Note: the PDK is modified. The flow below ran on ASAP7 with modified .lib files, in which the cells' delays, pin capacitances and power were randomly rescaled. The results are therefore not those of the original ASAP7. The other PDK files (.lef, .gds, wire RC) are unchanged.

<file path="config.mk">
export PLATFORM = asap7
export DESIGN_NAME = mc_ctrl_fsm_flat
export DESIGN_NICKNAME = d
export VERILOG_FILES = /design/src/rtl/mc_ctrl_if.sv /design/src/rtl/mc_ctrl_fsm.sv /design/src/flat_wrapper.sv
export SDC_FILE = /design/constraint.sdc
export NUM_CORES = 1
export LEC_CHECK = 0
export ABC_CLOCK_PERIOD_IN_PS = 495
export BUFFER_PORTS_ARGS = -buffer_cell BUFx2_ASAP7_75t_R
export CORE_UTILIZATION = 49
export CORNER = TC
export DETAILED_ROUTE_END_ITERATION = 7
export GPL_TIMING_DRIVEN = 0
export PLACE_DENSITY = 0.78
export SLEW_MARGIN = 10
export SYNTH_ARGS = -nofsm -noshare
export SYNTH_HDL_FRONTEND = slang
export SYNTH_SLANG_ARGS = --single-unit
export TC_NLDM_LIB_FILES = /design/modified/asap7sc7p5t_AO_RVT_TT_nldm_211120.lib /design/modified/asap7sc7p5t_INVBUF_RVT_TT_nldm_220122.lib /design/modified/asap7sc7p5t_OA_RVT_TT_nldm_211120.lib /design/modified/asap7sc7p5t_SIMPLE_RVT_TT_nldm_211120.lib /design/modified/asap7sc7p5t_SEQ_RVT_TT_nldm_220123.lib
export TNS_END_PERCENT = 10
</file>
<file path="constraint.sdc">
# times in ps, capacitances in fF
create_clock -name clk -period 495 [get_ports clk]
set_input_delay 49.5 -clock clk [delete_from_list [all_inputs] [get_ports clk]]
set_output_delay 49.5 -clock clk [all_outputs]
set_load 10 [all_outputs]
</file>
<file path="src/rtl/mc_ctrl_if.sv">
// Control-unit bus: instruction/data memory handshakes, ALU/PC/regfile controls and status.
interface mc_ctrl_if #(
    parameter int unsigned RETIRE_W = 32
);
    logic [31:0]         imem_rdata;
    logic                imem_ready;
    logic                imem_req;
    logic                dmem_ready;
    logic                dmem_req;
    logic                dmem_we;
    logic                alu_zero;
    logic [4:0]          aluc;
    logic [1:0]          a_sel;
    logic [1:0]          b_sel;
    logic                pc_we;
    logic [1:0]          pc_sel;
    logic                reg_we;
    logic [1:0]          dst_sel;
    logic [1:0]          wb_sel;
    logic [31:0]         ir;
    logic [2:0]          state;
    logic                illegal;
    logic [RETIRE_W-1:0] retired;

    // Controller side
    modport master (
        input  imem_rdata, imem_ready, dmem_ready, alu_zero,
        output imem_req, dmem_req, dmem_we, aluc, a_sel, b_sel, pc_we, pc_sel,
               reg_we, dst_sel, wb_sel, ir, state, illegal, retired
    );

    // Datapath / memory side
    modport slave (
        output imem_rdata, imem_ready, dmem_ready, alu_zero,
        input  imem_req, dmem_req, dmem_we, aluc, a_sel, b_sel, pc_we, pc_sel,
               reg_we, dst_sel, wb_sel, ir, state, illegal, retired
    );
endinterface

</file>
<file path="src/rtl/mc_ctrl_fsm.sv">
// Multi-cycle IF/ID/EX/MEM/WB controller for the 31-instruction MIPS core.
// Latches the instruction, decodes it to an ALU code and drives PC/regfile/memory strobes.
module mc_ctrl_fsm #(
    parameter int unsigned RETIRE_W = 32
) (
    input  logic       clk,
    input  logic       rst,
    mc_ctrl_if.master  bus
);
    typedef enum logic [2:0] {
        S_IF = 3'd0, S_ID = 3'd1, S_EX = 3'd2, S_MEM = 3'd3, S_WB = 3'd4
    } state_e;

    typedef enum logic [4:0] {
        OP_ADD, OP_ADDU, OP_SUB, OP_SUBU, OP_AND, OP_OR, OP_XOR, OP_NOR,
        OP_SLT, OP_SLTU, OP_SLL, OP_SRL, OP_SRA, OP_SLLV, OP_SRLV, OP_SRAV,
        OP_JR, OP_ADDI, OP_ADDIU, OP_ANDI, OP_ORI, OP_XORI, OP_LW, OP_SW,
        OP_BEQ, OP_BNE, OP_SLTI, OP_SLTIU, OP_LUI, OP_J, OP_JAL
    } alu_op_e;

    state_e              state_q, state_d;
    logic [31:0]         ir_q, ir_d;
    logic [RETIRE_W-1:0] retired_q, retired_d;

    logic [5:0] opcode, funct;
    logic       is_rtype, dec_valid;
    alu_op_e    op_dec;
    logic [1:0] alu_a, alu_b;

    logic       imem_req, dmem_req, dmem_we, pc_we, reg_we, illegal;
    logic [4:0] aluc;
    logic [1:0] a_sel, b_sel, pc_sel, dst_sel, wb_sel;

    assign opcode   = ir_q[31:26];
    assign funct    = ir_q[5:0];
    assign is_rtype = (opcode == 6'b000000);

    // Instruction decode from the latched word
    always_comb begin
        dec_valid = 1'b1;
        op_dec    = OP_ADD;
        if (is_rtype) begin
            case (funct)
                6'b100000: op_dec = OP_ADD;
                6'b100001: op_dec = OP_ADDU;
                6'b100010: op_dec = OP_SUB;
                6'b100011: op_dec = OP_SUBU;
                6'b100100: op_dec = OP_AND;
                6'b100101: op_dec = OP_OR;
                6'b100110: op_dec = OP_XOR;
                6'b100111: op_dec = OP_NOR;
                6'b101010: op_dec = OP_SLT;
                6'b101011: op_dec = OP_SLTU;
                6'b000000: op_dec = OP_SLL;
                6'b000010: op_dec = OP_SRL;
                6'b000011: op_dec = OP_SRA;
                6'b000100: op_dec = OP_SLLV;
                6'b000110: op_dec = OP_SRLV;
                6'b000111: op_dec = OP_SRAV;
                6'b001000: op_dec = OP_JR;
                default:   dec_valid = 1'b0;
            endcase
        end else begin
            case (opcode)
                6'b001000: op_dec = OP_ADDI;
                6'b001001: op_dec = OP_ADDIU;
                6'b001100: op_dec = OP_ANDI;
                6'b001101: op_dec = OP_ORI;
                6'b001110: op_dec = OP_XORI;
                6'b100011: op_dec = OP_LW;
                6'b101011: op_dec = OP_SW;
                6'b000100: op_dec = OP_BEQ;
                6'b000101: op_dec = OP_BNE;
                6'b001010: op_dec = OP_SLTI;
                6'b001011: op_dec = OP_SLTIU;
                6'b001111: op_dec = OP_LUI;
                6'b000010: op_dec = OP_J;
                6'b000011: op_dec = OP_JAL;
                default:   dec_valid = 1'b0;
            endcase
        end
    end

    // ALU operand selects, held constant while the instruction is in EX/MEM/WB
    always_comb begin
        alu_a = 2'd0;
        alu_b = 2'd0;
        if (op_dec inside {OP_SLL, OP_SRL, OP_SRA})
            alu_a = 2'd1;
        if (op_dec inside {OP_ADDI, OP_ADDIU, OP_SLTI, OP_SLTIU, OP_LW, OP_SW})
            alu_b = 2'd1;
        else if (op_dec inside {OP_ANDI, OP_ORI, OP_XORI, OP_LUI})
            alu_b = 2'd2;
    end

    // Next-state and control outputs
    always_comb begin
        state_d   = state_q;
        ir_d      = ir_q;
        retired_d = retired_q;
        imem_req  = 1'b0;
        dmem_req  = 1'b0;
        dmem_we   = 1'b0;
        pc_we     = 1'b0;
        reg_we    = 1'b0;
        illegal   = 1'b0;
        aluc      = 5'd0;
        a_sel     = 2'd0;
        b_sel     = 2'd0;
        pc_sel    = 2'd0;
        dst_sel   = 2'd0;
        wb_sel    = 2'd0;

        case (state_q)
            S_IF: begin
                imem_req = 1'b1;
                if (bus.imem_ready) begin
                    ir_d    = bus.imem_rdata;
                    pc_we   = 1'b1;
                    state_d = S_ID;
                end
            end
            S_ID: begin
                if (!dec_valid) begin
                    illegal = 1'b1;
                    state_d = S_IF;
                end else begin
                    state_d = S_EX;
                end
            end
            S_EX: begin
                aluc  = op_dec;
                a_sel = alu_a;
                b_sel = alu_b;
                case (op_dec)
                    OP_BEQ, OP_BNE: begin
                        if ((op_dec == OP_BEQ) == bus.alu_zero) begin
                            pc_we  = 1'b1;
                            pc_sel = 2'd1;
                        end
                        state_d = S_IF;
                    end
                    OP_J: begin
                        pc_we   = 1'b1;
                        pc_sel  = 2'd2;
                        state_d = S_IF;
                    end
                    OP_JR: begin
                        pc_we   = 1'b1;
                        pc_sel  = 2'd3;
                        state_d = S_IF;
                    end
                    OP_JAL: begin
                        pc_we   = 1'b1;
                        pc_sel  = 2'd2;
                        reg_we  = 1'b1;
                        dst_sel = 2'd2;
                        wb_sel  = 2'd2;
                        state_d = S_IF;
                    end
                    OP_LW, OP_SW: state_d = S_MEM;
                    default:      state_d = S_WB;
                endcase
            end
            S_MEM: begin
                aluc     = op_dec;
                a_sel    = alu_a;
                b_sel    = alu_b;
                dmem_req = 1'b1;
                dmem_we  = (op_dec == OP_SW);
                if (bus.dmem_ready)
                    state_d = (op_dec == OP_SW) ? S_IF : S_WB;
            end
            S_WB: begin
                aluc    = op_dec;
                a_sel   = alu_a;
                b_sel   = alu_b;
                reg_we  = 1'b1;
                dst_sel = is_rtype ? 2'd0 : 2'd1;
                wb_sel  = (op_dec == OP_LW) ? 2'd1 : 2'd0;
                state_d = S_IF;
            end
            default: state_d = S_IF;
        endcase

        // Only a completed instruction counts; the illegal path exits from ID
        if ((state_q inside {S_EX, S_MEM, S_WB}) && (state_d == S_IF))
            retired_d = retired_q + RETIRE_W'(1);

        if (rst) begin
            imem_req = 1'b0;
            dmem_req = 1'b0;
            dmem_we  = 1'b0;
            pc_we    = 1'b0;
            reg_we   = 1'b0;
            illegal  = 1'b0;
            aluc     = 5'd0;
            a_sel    = 2'd0;
            b_sel    = 2'd0;
            pc_sel   = 2'd0;
            dst_sel  = 2'd0;
            wb_sel   = 2'd0;
        end
    end

    always_ff @(posedge clk or posedge rst) begin
        if (rst) begin
            state_q   <= S_IF;
            ir_q      <= 32'd0;
            retired_q <= '0;
        end else begin
            state_q   <= state_d;
            ir_q      <= ir_d;
            retired_q <= retired_d;
        end
    end

    assign bus.imem_req = imem_req;
    assign bus.dmem_req = dmem_req;
    assign bus.dmem_we  = dmem_we;
    assign bus.aluc     = aluc;
    assign bus.a_sel    = a_sel;
    assign bus.b_sel    = b_sel;
    assign bus.pc_we    = pc_we;
    assign bus.pc_sel   = pc_sel;
    assign bus.reg_we   = reg_we;
    assign bus.dst_sel  = dst_sel;
    assign bus.wb_sel   = wb_sel;
    assign bus.ir       = ir_q;
    assign bus.state    = state_q;
    assign bus.illegal  = illegal;
    assign bus.retired  = retired_q;
endmodule

</file>
<file path="src/flat_wrapper.sv">
// flat-port wrapper written by rule: the top's interface ports become plain ports
module mc_ctrl_fsm_flat 
#(
    parameter int unsigned RETIRE_W = 32
)
  (clk, rst, bus_imem_rdata, bus_imem_ready, bus_dmem_ready, bus_alu_zero, bus_imem_req, bus_dmem_req, bus_dmem_we, bus_aluc, bus_a_sel, bus_b_sel, bus_pc_we, bus_pc_sel, bus_reg_we, bus_dst_sel, bus_wb_sel, bus_ir, bus_state, bus_illegal, bus_retired);
  mc_ctrl_if #(.RETIRE_W(RETIRE_W)) bus_i ();
  input  logic clk;
  input  logic rst;
  input wire logic [$bits(bus_i.imem_rdata)-1:0] bus_imem_rdata;
  input wire logic [$bits(bus_i.imem_ready)-1:0] bus_imem_ready;
  input wire logic [$bits(bus_i.dmem_ready)-1:0] bus_dmem_ready;
  input wire logic [$bits(bus_i.alu_zero)-1:0] bus_alu_zero;
  output wire logic [$bits(bus_i.imem_req)-1:0] bus_imem_req;
  output wire logic [$bits(bus_i.dmem_req)-1:0] bus_dmem_req;
  output wire logic [$bits(bus_i.dmem_we)-1:0] bus_dmem_we;
  output wire logic [$bits(bus_i.aluc)-1:0] bus_aluc;
  output wire logic [$bits(bus_i.a_sel)-1:0] bus_a_sel;
  output wire logic [$bits(bus_i.b_sel)-1:0] bus_b_sel;
  output wire logic [$bits(bus_i.pc_we)-1:0] bus_pc_we;
  output wire logic [$bits(bus_i.pc_sel)-1:0] bus_pc_sel;
  output wire logic [$bits(bus_i.reg_we)-1:0] bus_reg_we;
  output wire logic [$bits(bus_i.dst_sel)-1:0] bus_dst_sel;
  output wire logic [$bits(bus_i.wb_sel)-1:0] bus_wb_sel;
  output wire logic [$bits(bus_i.ir)-1:0] bus_ir;
  output wire logic [$bits(bus_i.state)-1:0] bus_state;
  output wire logic [$bits(bus_i.illegal)-1:0] bus_illegal;
  output wire logic [$bits(bus_i.retired)-1:0] bus_retired;
  assign bus_i.imem_rdata = bus_imem_rdata;
  assign bus_i.imem_ready = bus_imem_ready;
  assign bus_i.dmem_ready = bus_dmem_ready;
  assign bus_i.alu_zero = bus_alu_zero;
  assign bus_imem_req = bus_i.imem_req;
  assign bus_dmem_req = bus_i.dmem_req;
  assign bus_dmem_we = bus_i.dmem_we;
  assign bus_aluc = bus_i.aluc;
  assign bus_a_sel = bus_i.a_sel;
  assign bus_b_sel = bus_i.b_sel;
  assign bus_pc_we = bus_i.pc_we;
  assign bus_pc_sel = bus_i.pc_sel;
  assign bus_reg_we = bus_i.reg_we;
  assign bus_dst_sel = bus_i.dst_sel;
  assign bus_wb_sel = bus_i.wb_sel;
  assign bus_ir = bus_i.ir;
  assign bus_state = bus_i.state;
  assign bus_illegal = bus_i.illegal;
  assign bus_retired = bus_i.retired;
  mc_ctrl_fsm #(.RETIRE_W(RETIRE_W)) u_core (.clk(clk), .rst(rst), .bus(bus_i));
endmodule
</file>
<file path="asap7_excerpts/config.mk">
# Excerpt of asap7/config.mk
# The design's config.mk overrides what is set with ?=.
export DONT_USE_CELLS          = *x1p*_ASAP7* *xp*_ASAP7*
export DONT_USE_CELLS          += SDF* ICG*
export PLACE_DENSITY ?= 0.60
export MIN_ROUTING_LAYER       ?= M2
export MIN_CLK_ROUTING_LAYER   ?= M4
export MAX_ROUTING_LAYER       ?= M7
</file>
<file path="asap7_excerpts/tech.lef">
# Excerpt of asap7/lef/asap7_tech_1x_201209.lef
LAYER M2
  TYPE ROUTING ;
  DIRECTION HORIZONTAL ;
  WIDTH 0.018 ;
  PITCH 0.045 0.036 ;
END M2
LAYER M3
  TYPE ROUTING ;
  DIRECTION VERTICAL ;
  PITCH 0.036 ;
  WIDTH 0.018 ;
END M3
LAYER M4
  TYPE ROUTING ;
  DIRECTION HORIZONTAL ;
  PITCH 0.048 ;
  WIDTH 0.024 ;
END M4
LAYER M5
  TYPE ROUTING ;
  DIRECTION VERTICAL ;
  PITCH 0.048 ;
  WIDTH 0.024 ;
END M5
LAYER M6
  TYPE ROUTING ;
  DIRECTION HORIZONTAL ;
  PITCH 0.064 ;
  WIDTH 0.032 ;
END M6
LAYER M7
  TYPE ROUTING ;
  DIRECTION VERTICAL ;
  PITCH 0.064 ;
  WIDTH 0.032 ;
  TYPE ROUTING ;
  DIRECTION VERTICAL ;
END M7
# Excerpt of asap7/lef/asap7sc7p5t_28_R_1x_220121a.lef
SITE asap7sc7p5t
  CLASS CORE ;
  SIZE 0.054 BY 0.270 ;
END asap7sc7p5t
</file>
<file path="asap7_excerpts/setRC.tcl">
# Excerpt of asap7/setRC.tcl
# Resistance in kohm and capacitance in fF, per um of wire. Final timing uses extracted values instead.
set_layer_rc -layer M2 -resistance 4.62311E-02 -capacitance 1.84542E-01
set_layer_rc -layer M3 -resistance 3.63251E-02 -capacitance 1.53955E-01
set_layer_rc -layer M4 -resistance 2.03083E-02 -capacitance 1.89434E-01
set_layer_rc -layer M5 -resistance 1.93005E-02 -capacitance 1.71593E-01
set_layer_rc -layer M6 -resistance 1.18619E-02 -capacitance 1.76146E-01
set_layer_rc -layer M7 -resistance 1.25311E-02 -capacitance 1.47030E-01
set_wire_rc -signal -resistance 3.23151E-02 -capacitance 1.73323E-01
set_wire_rc -clock -resistance 5.13971E-02 -capacitance 1.44549E-01
</file>
<file path="asap7_excerpts/modified/cells.lib">
/* modified .lib (not the original values) */
/* Excerpt of the modified library that the flow read. It holds, for a selection of cell families,
   the type with the most instances after synthesis. It also covers part of the worst setup path
   after layout. Some of that path's arcs have their delay table, with only the index points near
   the path's slews and loads. Where several tables fit an arc's edges, the slowest sets its delay;
   tables that set no delay on this path are left out. Further tables are examples, with their first
   few index points only. All files have the units and conditions of the first. Other cells,
   attributes and tables are omitted. */
/* /design/modified/asap7sc7p5t_AO_RVT_TT_nldm_211120.lib (modified) */
library (asap7sc7p5t_AO_RVT_TT_nldm_211120) {
  delay_model : table_lookup;
  capacitive_load_unit (1,ff);
  leakage_power_unit : "1pW";
  time_unit : "1ps";
  voltage_unit : "1V";
  nom_voltage : 0.7;
  lu_table_template (delay_template_7x7_x1) {
    variable_1 : input_net_transition;
    variable_2 : total_output_net_capacitance;
  }
  cell (AO21x1_ASAP7_75t_R) {
    area : 0.08748;
    leakage_power () {
      value : 107.986;
    }
    pin (Y) {
      direction : output;
      function : "(A1 * A2) + (B)";
    }
    pin (A1) {
      direction : input;
      capacitance : 0.67835;
    }
    pin (A2) {
      direction : input;
      capacitance : 0.695424;
    }
    pin (B) {
      direction : input;
      capacitance : 0.696299;
    }
  }
  cell (AOI21x1_ASAP7_75t_R) {
    area : 0.11664;
    pin (Y) {
      direction : output;
      function : "(!A1 * !B) + (!A2 * !B)";
      timing () {
        related_pin : "B";
        timing_sense : negative_unate;
        timing_type : combinational;
        when : "(A1 * !A2)";
        cell_fall (delay_template_7x7_x1) {
          index_1 ("5, 10, 20");
          index_2 ("2.88, 5.76");
          values ( \
            "9.4628, 15.0236", \
            "10.8727, 16.4771", \
            "13.5064, 19.1208" \
          );
        }
      }
    }
    pin (A1) {
      direction : input;
      capacitance : 1.35727;
    }
    pin (A2) {
      direction : input;
      capacitance : 1.17521;
    }
    pin (B) {
      direction : input;
      capacitance : 1.38393;
    }
  }
}
/* /design/modified/asap7sc7p5t_INVBUF_RVT_TT_nldm_220122.lib (modified) */
library (asap7sc7p5t_INVBUF_RVT_TT_nldm_211120) {
  lu_table_template (delay_template_7x7_x1) {
    variable_1 : input_net_transition;
    variable_2 : total_output_net_capacitance;
  }
  power_lut_template (power_template_7x7_x1) {
    variable_1 : input_transition_time;
    variable_2 : total_output_net_capacitance;
  }
  cell (BUFx2_ASAP7_75t_R) {
    area : 0.0729;
    leakage_power () {
      value : 148.704;
    }
    pin (Y) {
      direction : output;
      function : "A";
      timing () {
        related_pin : "A";
        timing_sense : positive_unate;
        timing_type : combinational;
        cell_rise (delay_template_7x7_x1) {
          index_1 ("5, 10, 20, 40");
          index_2 ("1.44, 2.88, 5.76, 11.52, 23.04");
          values ( \
            "11.4832, 13.7314, 17.7828, 25.539, 40.8518", \
            "12.6886, 14.8896, 19.0152, 26.7252, 42.0212", \
            "14.8792, 17.0951, 21.1285, 28.8367, 44.1643", \
            "18.5115, 20.7968, 24.8723, 32.6135, 47.9018" \
          );
        }
      }
    }
    pin (A) {
      direction : input;
      capacitance : 0.801418;
    }
  }
  cell (INVx1_ASAP7_75t_R) {
    area : 0.04374;
    leakage_power () {
      value : 48.6009;
    }
    pin (Y) {
      direction : output;
      function : "!A";
      timing () {
        related_pin : "A";
        timing_sense : negative_unate;
        timing_type : combinational;
        cell_rise (delay_template_7x7_x1) {
          index_1 ("10, 20, 40, 80, 160");
          index_2 ("1.44, 2.88, 5.76, 11.52");
          values ( \
            "13.2421, 19.7367, 32.7613, 58.6433", \
            "17.4062, 24.1276, 37.0016, 62.7477", \
            "23.5964, 32.1892, 45.5566, 71.2648", \
            "32.0606, 44.1644, 61.9243, 88.8666", \
            "43.6674, 60.4895, 85.2387, 120.954" \
          );
        }
      }
      internal_power () {
        related_pin : "A";
        rise_power (power_template_7x7_x1) {
          index_1 ("5, 10");
          index_2 ("0.72, 1.44, 2.88");
          values ( \
            "0.113066, 0.116024, 0.118023", \
            "0.1081, 0.110891, 0.111746" \
          );
        }
      }
    }
    pin (A) {
      direction : input;
      capacitance : 0.632327;
    }
  }
}
/* /design/modified/asap7sc7p5t_OA_RVT_TT_nldm_211120.lib (modified) */
library (asap7sc7p5t_OA_RVT_TT_nldm_211120) {
  lu_table_template (delay_template_7x7_x1) {
    variable_1 : input_net_transition;
    variable_2 : total_output_net_capacitance;
  }
  power_lut_template (power_template_7x7_x1) {
    variable_1 : input_transition_time;
    variable_2 : total_output_net_capacitance;
  }
  cell (OA21x2_ASAP7_75t_R) {
    area : 0.10206;
    leakage_power () {
      value : 174.266;
    }
    pin (Y) {
      direction : output;
      function : "(A1 * B) + (A2 * B)";
      timing () {
        related_pin : "A1";
        timing_sense : positive_unate;
        timing_type : combinational;
        cell_rise (delay_template_7x7_x1) {
          index_1 ("5, 10, 20");
          index_2 ("1.44, 2.88");
          values ( \
            "14.0934, 16.5575", \
            "15.1096, 17.572", \
            "17.3214, 19.7464" \
          );
        }
      }
      internal_power () {
        related_pin : "B";
        when : "(!A1 * A2)";
        rise_power (power_template_7x7_x1) {
          index_1 ("5, 10, 20");
          index_2 ("1.44, 2.88, 5.76");
          values ( \
            "0.183646, 0.192521, 0.201525", \
            "0.179731, 0.188338, 0.197572", \
            "0.175307, 0.179291, 0.18932" \
          );
        }
      }
    }
    pin (A1) {
      direction : input;
      capacitance : 0.615699;
    }
    pin (A2) {
      direction : input;
      capacitance : 0.649229;
    }
    pin (B) {
      direction : input;
      capacitance : 0.635646;
    }
  }
}
/* /design/modified/asap7sc7p5t_SIMPLE_RVT_TT_nldm_211120.lib (modified) */
library (asap7sc7p5t_SIMPLE_RVT_TT_nldm_211120) {
  lu_table_template (delay_template_7x7_x1) {
    variable_1 : input_net_transition;
    variable_2 : total_output_net_capacitance;
  }
  cell (AND3x1_ASAP7_75t_R) {
    area : 0.08748;
    leakage_power () {
      value : 92.6992;
    }
    pin (Y) {
      direction : output;
      function : "(A * B * C)";
      timing () {
        related_pin : "B";
        timing_sense : positive_unate;
        timing_type : combinational;
        cell_rise (delay_template_7x7_x1) {
          index_1 ("80, 160, 320");
          index_2 ("0.72, 1.44, 2.88");
          values ( \
            "32.1227, 35.5678, 41.4992", \
            "39.2252, 42.8534, 48.8818", \
            "49.1397, 53.1538, 59.4627" \
          );
        }
      }
    }
    pin (A) {
      direction : input;
      capacitance : 0.831555;
    }
    pin (B) {
      direction : input;
      capacitance : 0.779751;
    }
    pin (C) {
      direction : input;
      capacitance : 0.778729;
    }
  }
  cell (MAJx2_ASAP7_75t_R) {
    area : 0.13122;
    leakage_power () {
      value : 178.943;
    }
    pin (Y) {
      direction : output;
      function : "(A * B) + (A * C) + (B * C)";
      timing () {
        related_pin : "A";
        timing_sense : positive_unate;
        timing_type : combinational;
        cell_rise (delay_template_7x7_x1) {
          index_1 ("5, 10");
          index_2 ("1.44, 2.88");
          values ( \
            "24.4233, 28.7571", \
            "26.0858, 30.411" \
          );
        }
      }
    }
    pin (A) {
      direction : input;
      capacitance : 0.603594;
    }
    pin (B) {
      direction : input;
      capacitance : 1.13899;
    }
    pin (C) {
      direction : input;
      capacitance : 0.9686;
    }
  }
  cell (NAND2x1_ASAP7_75t_R) {
    area : 0.08748;
    leakage_power () {
      value : 76.6378;
    }
    pin (Y) {
      direction : output;
      function : "(!A) + (!B)";
      timing () {
        related_pin : "A";
        timing_sense : negative_unate;
        timing_type : combinational;
        cell_rise (delay_template_7x7_x1) {
          index_1 ("5, 10");
          index_2 ("0.72, 1.44");
          values ( \
            "11.311, 14.542", \
            "13.1808, 16.5179" \
          );
        }
      }
    }
    pin (A) {
      direction : input;
      capacitance : 1.17832;
    }
    pin (B) {
      direction : input;
      capacitance : 1.17849;
    }
  }
  cell (NOR2x1_ASAP7_75t_R) {
    area : 0.08748;
    leakage_power () {
      value : 129.659;
    }
    pin (Y) {
      direction : output;
      function : "(!A * !B)";
      timing () {
        related_pin : "A";
        timing_sense : negative_unate;
        timing_type : combinational;
        cell_rise (delay_template_7x7_x1) {
          index_1 ("5, 10");
          index_2 ("0.72, 1.44, 2.88");
          values ( \
            "7.02708, 9.15136, 13.3362", \
            "8.16553, 10.3066, 14.5132" \
          );
        }
      }
    }
    pin (A) {
      direction : input;
      capacitance : 1.02139;
    }
    pin (B) {
      direction : input;
      capacitance : 1.03752;
    }
  }
  cell (OR2x2_ASAP7_75t_R) {
    area : 0.08748;
    leakage_power () {
      value : 207.257;
    }
    pin (Y) {
      direction : output;
      function : "(A) + (B)";
    }
    pin (A) {
      direction : input;
      capacitance : 0.516851;
    }
    pin (B) {
      direction : input;
      capacitance : 0.531179;
    }
  }
  cell (OR4x1_ASAP7_75t_R) {
    area : 0.10206;
    pin (Y) {
      direction : output;
      function : "(A) + (B) + (C) + (D)";
      timing () {
        related_pin : "C";
        timing_sense : positive_unate;
        timing_type : combinational;
        cell_fall (delay_template_7x7_x1) {
          index_1 ("20, 40");
          index_2 ("1.44, 2.88, 5.76");
          values ( \
            "37.954, 43.7523, 53.4721", \
            "41.3378, 47.1266, 56.827" \
          );
        }
      }
    }
    pin (A) {
      direction : input;
      capacitance : 0.608098;
    }
    pin (B) {
      direction : input;
      capacitance : 0.562892;
    }
    pin (C) {
      direction : input;
      capacitance : 0.558733;
    }
    pin (D) {
      direction : input;
      capacitance : 0.578577;
    }
  }
  cell (TIEHIx1_ASAP7_75t_R) {
    area : 0.04374;
    leakage_power () {
      value : 0.850528;
    }
    pin (H) {
      direction : output;
      function : "1";
    }
  }
  cell (XNOR2x2_ASAP7_75t_R) {
    area : 0.16038;
    leakage_power () {
      value : 359.536;
    }
    pin (Y) {
      direction : output;
      function : "(A * B) + (!A * !B)";
      timing () {
        related_pin : "A";
        timing_sense : positive_unate;
        timing_type : combinational;
        when : "B";
        cell_rise (delay_template_7x7_x1) {
          index_1 ("5, 10, 20");
          index_2 ("1.44, 2.88");
          values ( \
            "18.9925, 22.1977", \
            "19.9939, 23.1987", \
            "21.9437, 25.1379" \
          );
        }
      }
    }
    pin (A) {
      direction : input;
      capacitance : 1.08937;
    }
    pin (B) {
      direction : input;
      capacitance : 1.05319;
    }
  }
}
/* /design/modified/asap7sc7p5t_SEQ_RVT_TT_nldm_220123.lib (modified) */
library (asap7sc7p5t_SEQ_RVT_TT_nldm_220123) {
  lu_table_template (delay_template_7x7) {
    variable_1 : input_net_transition;
    variable_2 : total_output_net_capacitance;
  }
  power_lut_template (passive_power_template_7x1) {
    variable_1 : input_transition_time;
  }
  cell (DFFASRHQNx1_ASAP7_75t_R) {
    area : 0.37908;
    leakage_power () {
      value : 496.315;
    }
    pin (QN) {
      direction : output;
      function : "IQN";
      timing () {
        related_pin : "CLK";
        timing_sense : non_unate;
        timing_type : rising_edge;
        cell_fall (delay_template_7x7) {
          index_1 ("10, 20, 40");
          index_2 ("2.88, 5.76, 11.52");
          values ( \
            "51.7091, 61.7809, 77.9955", \
            "54.2297, 64.3033, 80.5192", \
            "58.4804, 68.5571, 84.7845" \
          );
        }
      }
    }
    pin (CLK) {
      direction : input;
      capacitance : 0.703606;
      internal_power () {
        when : "(!D * !RESETN * !SETN * !QN)";
        rise_power (passive_power_template_7x1) {
          index_1 ("5, 10");
          values ( \
            "0.267014, 0.264108" \
          );
        }
      }
    }
    pin (D) {
      direction : input;
      capacitance : 0.853752;
    }
    pin (RESETN) {
      direction : input;
      capacitance : 1.12448;
    }
    pin (SETN) {
      direction : input;
      capacitance : 1.64076;
    }
    ff (IQN,IQNN) {
      clear : "!SETN";
      clocked_on : "CLK";
      next_state : "!D";
      preset : "!RESETN";
    }
  }
}
</file>
Results with the modified .lib:
=== The excerpt's cells in the synthesized netlist ===
{| class="wikitable"
|+ Cells by type
! library cell !! count !! total area (um2)
|-
| INVx1 || 76 || 3.324
|-
| DFFASRHQNx1 || 67 || 25.398
|-
| OA21x2 || 42 || 4.287
|-
| OR2x2 || 37 || 3.237
|-
| OR4x1 || 17 || 1.735
|-
| XNOR2x2 || 16 || 2.566
|-
| BUFx2 || 16 || 1.166
|-
| AND3x1 || 15 || 1.312
|-
| NOR2x1 || 15 || 1.312
|-
| AO21x1 || 14 || 1.225
|-
| NAND2x1 || 6 || 0.525
|-
| AOI21x1 || 5 || 0.583
|-
| MAJx2 || 1 || 0.131
|-
| TIEHIx1 || 1 || 0.044
|-
| types not in the excerpt (18) || 97 || 10.643
|-
| total || 425 || 57.489
|}

=== Cell delays on the worst setup path of the routed design ===
Loads are pin plus wire capacitance. Wire resistance can move a delay away from a plain table lookup.

* Path kind: reg-to-output
* Launch clock arrival: 45.2 ps

{| class="wikitable"
|+ Arcs
! library cell !! pins !! transitions !! input wire delay (ps) !! input transition (ps) !! fanout !! load (fF) !! cell delay (ps) !! output arrival (ps)
|-
| DFFASRHQNx1 || CLK->QN || rise->fall || 0.0 || 18.5 || 6 || 5.11 || 61.4 || 106.6
|-
| INVx1 || A->Y || fall->rise || 0.3 || 41.3 || 9 || 7.83 || 55.0 || 161.9
|-
| AND3x1 || B->Y || rise->rise || 0.4 || 87.3 || 2 || 1.40 || 36.0 || 198.4
|-
| AO32x1 || B2->Y || rise->rise || 0.1 || 17.7 || 1 || 1.94 || 24.7 || 223.1
|-
| AOI21x1 || B->Y || rise->fall || 0.3 || 19.0 || 4 || 4.20 || 15.7 || 239.1
|-
| OR4x1 || C->Y || fall->fall || 0.3 || 25.2 || 2 || 2.47 || 42.8 || 282.2
|-
| INVx1 || A->Y || fall->rise || 0.3 || 23.7 || 2 || 1.65 || 19.6 || 302.1
|-
| BUFx2 || A->Y || rise->rise || 0.1 || 23.3 || 1 || 0.83 || 14.5 || 316.7
|-
| BUFx2 || A->Y || rise->rise || 0.1 || 5.6 || 1 || 10.14 || 23.2 || 340.0
|}

* Arrival time: 341.0 ps
* Data required time: 445.5 ps
* Slack: 104.5 ps

Results with the modified .lib:
==> impl_metrics.toml <==
[outcome]
outcome = "complete, no violations"

[worst_setup_path]
critPathTopFamily = "buffers and inverters"
cp.arrival_ps = 341
worst_r2r_path_depth = 7
rr_endpoint = "u_core.bus.retired[30]"
critical-path-max-stage-delay_ps = 61
reg2reg_from = "u_core.bus.retired[1]"
critPathLaunchType = "flop"
ff2ff_setup_slack_ps = 176
path_max_fanout = 9
endpoint_kind = "output pin"
crit_type = "reg2out"
crit_chain = "INVx1, AND3x1, AO32x1, AOI21x1, OR4x1, INVx1, BUFx2, BUFx2"
required_ps = 446
cp_slowest_cell = "DFFASRHQNx1"
critPathBufInv = 4

[detailed_routing]
via_per_inst = 6.302
postRouteAntennaNets = 0
drc = 0
vias = 4462
wl_um = 1208
post_drt_wl_per_cell_um = 1.706
firstDrtPassIters = 4
drt_iter0_markers = 122

[timing]
min_period_ps = 390.5
grt_setup_unrepaired = "no"
hold_viol_final = 0
fin_crit_sh = 0.7889
timing.slew.headroom = 0.7270
finClkSkew_ps = 4.109
tightest_slew_ps = 87.35
setup_viol = 0
slew_viol_final = 0
fmax_ghz = 2.561
fin_tns_setup_ps = 0

[power_and_ir_drop]
power.leakage_nw = 75.41
ir_drop_v = 0.004531
power_density_mw_per_mm2 = 13660

[hold_path]
min_path_cells = 2
holdPathEnd = "u_core.bus.ir[15]"
hp-start = "bus_imem_rdata[15]"
hold_path.class = "in2reg"

[layout]
final_core_util = 0.6501
area_growth_pct = 28.61
fillers = 602
fin_nets = 664
num_antenna_cells = 0
design_area_um2 = 73.94
regArea_um2 = 25.40
fin_cells = 708
multi_input_area_um2 = 26.93
drive_gt1_frac = 0.4413

[clock_network]
clock_latency_ps = 46
root_buffer = "BUFx4"
cts.sinks = 67
cts_max_path_buffers = 2
cts_hold_buf = 0
cts_buffers = 9
cts_tree = "built"
cts-resized-gates = 0
cts_setup_buffers = 0
clkSlewWorstSetupHoldPaths_ps = 18
cts-htree-levels = 3

[global_routing]
busiest_layer = "M2"
use_m4 = 0.04542
grt_util_m3 = 0.1815
grt_overflow = 0
grt_pass1_wl_um = 1947
grt_start_max_net_pins = 36
grt_pass1_vias = 4230
use_m2 = 0.1865
grtUsageTotal = 0.09029

[synth]
yosysWarnings = 1
yosysSeqAreaShare = 0.4418
yosys_most_used_dff = "DFFASRHQNx1"
synth_top_area_cell = "DFFASRHQNx1"
syn_area_per_cell_um2 = 0.1353
yosysMostFrequentCell = "INVx1"
yosys-top-cells-area = "DFFASRHQNx1 (44%), OA21x2 (7.5%), INVx1 (5.8%), OR2x2 (5.6%), XNOR2x2 (4.5%)"
ys_types = 32
synth_area_um2 = 57.49
synth-seq-cells = 67
synth_top_area_share = 0.4418
async_flop_share = 1.000
yosys-top-cells-count = "INVx1 (76), DFFASRHQNx1 (67), OA21x2 (42)"
synthCells = 425

[place]
hpwlAfterDp_um = 950
io_buffers = 123
dpl-instance-area_um2 = 72.54
gp_congestion = 0.5543
dp.cells = 694

[die]
die_w_um = 12.83
coreArea_um2 = 113.7
start_util = 0.5055
ios = 125
dieHeight_um = 12.83
core.rowCount = 39
dieArea_um2 = 164.6

[flow_run]
maxCapViolations = 0
[placed cells by master (no fill, tap or decap), drive strengths merged, types with 14 or more instances in the layout]
cell       netlist  final
TIEHI            1     67
OR4             17     17
AND3            15     15
NOR2            15     15
XNOR2           26     26
BUF             20    156
INV             80     83
OA21            42     42
OR2             37     37
DFFASRHQN       67     67
OR3             24     24
AO21            14     14
[layer usage]
layer | wire (um) | vias to the layer above
M6 | 0 | 0
M1 | - | 1720
M7 | 0 | -
M5 | 58 | 0
M3 | 595 | 304
M2 | 405 | 2365
M4 | 148 | 73
[metrics by stage]
stage | setup slack [ps] | total power, mW | hold WS [ps]
finish | 104.5 | 1.010 | 18.92
global route | 95.18 | 1.039 | 17.32
CTS | 107.5 | 1.013 | 18.76
detailed placement | 157.9 | 0.8955 | 49.64
global placement | 48.13 | 0.8898 | 48.21
floorplan | 88.43 | 0.7898 | 46.02
[kinds of logic (layout without fill, tap and decap cells)]
logic type	Yosys count	in the layout	synth area share
AND/OR/NAND/NOR	146	146	0.2369
other	2	68	0.001522
flip-flops	67	67	0.4418
adder cells (fa/ha/maj)	1	1	0.002283
buffers and inverters	100	239	0.08826
AO/OA/AOI/OAI	82	82	0.1514
XOR/XNOR	27	27	0.07786
[cell type report]
| cell class | count | share of cell area |
|---|---|---|
| multi-input combinational | 256 | 0.3642 |
| tap | 78 | 0.03076 |
| clock inverter | 3 | 0.003352 |
| buffer | 20 | 0.02051 |
| timing repair buffer | 125 | 0.1331 |
| tie | 68 | 0.04023 |
| inverter | 80 | 0.04871 |
| sequential | 67 | 0.3435 |
| clock buffer | 11 | 0.01558 |
[how the worst max path moves through the flow]
stage / end / startpoint / slack [ps] / cells past startpoint
after detailed placement: bus_wb_sel[1] / u_core.bus.ir[29] / 158 / 8
final: bus_wb_sel[1] / u_core.bus.ir[29] / 105 / 8
after global routing: bus_wb_sel[1] / u_core.bus.ir[29] / 95 / 8
after global placement: bus_dmem_we / rst / 48 / 6
after CTS: bus_wb_sel[1] / u_core.bus.ir[29] / 108 / 8
after floorplan: bus_wb_sel[1] / u_core.bus.ir[29] / 88 / 7
[power breakdown]
part / total [mW] / switching, mW / leakage (nW) / internal (mW)
combinational: 0.629 / 0.414 / 52.1 / 0.215
sequential: 0.263 / 0.0414 / 21.5 / 0.222
clock: 0.118 / 0.0762 / 1.74 / 0.0417
[sequential cells by signal, indices dropped and copies added, names as in the netlist]
signal              flops
u_core.bus.retired     32
u_core.bus.ir          32
u_core.bus.state        3
[worst reg2reg max path, stage by stage, from the launching register on]
cell         delay (ps)
DFFASRHQNx1          60
OR5x1                47
OR2x2                29
OR5x1                55
OR4x1                36
BUFx3                20
OR5x1                47
AOI21x1              12
No activity file was read; power rests on OpenSTA's default activity.
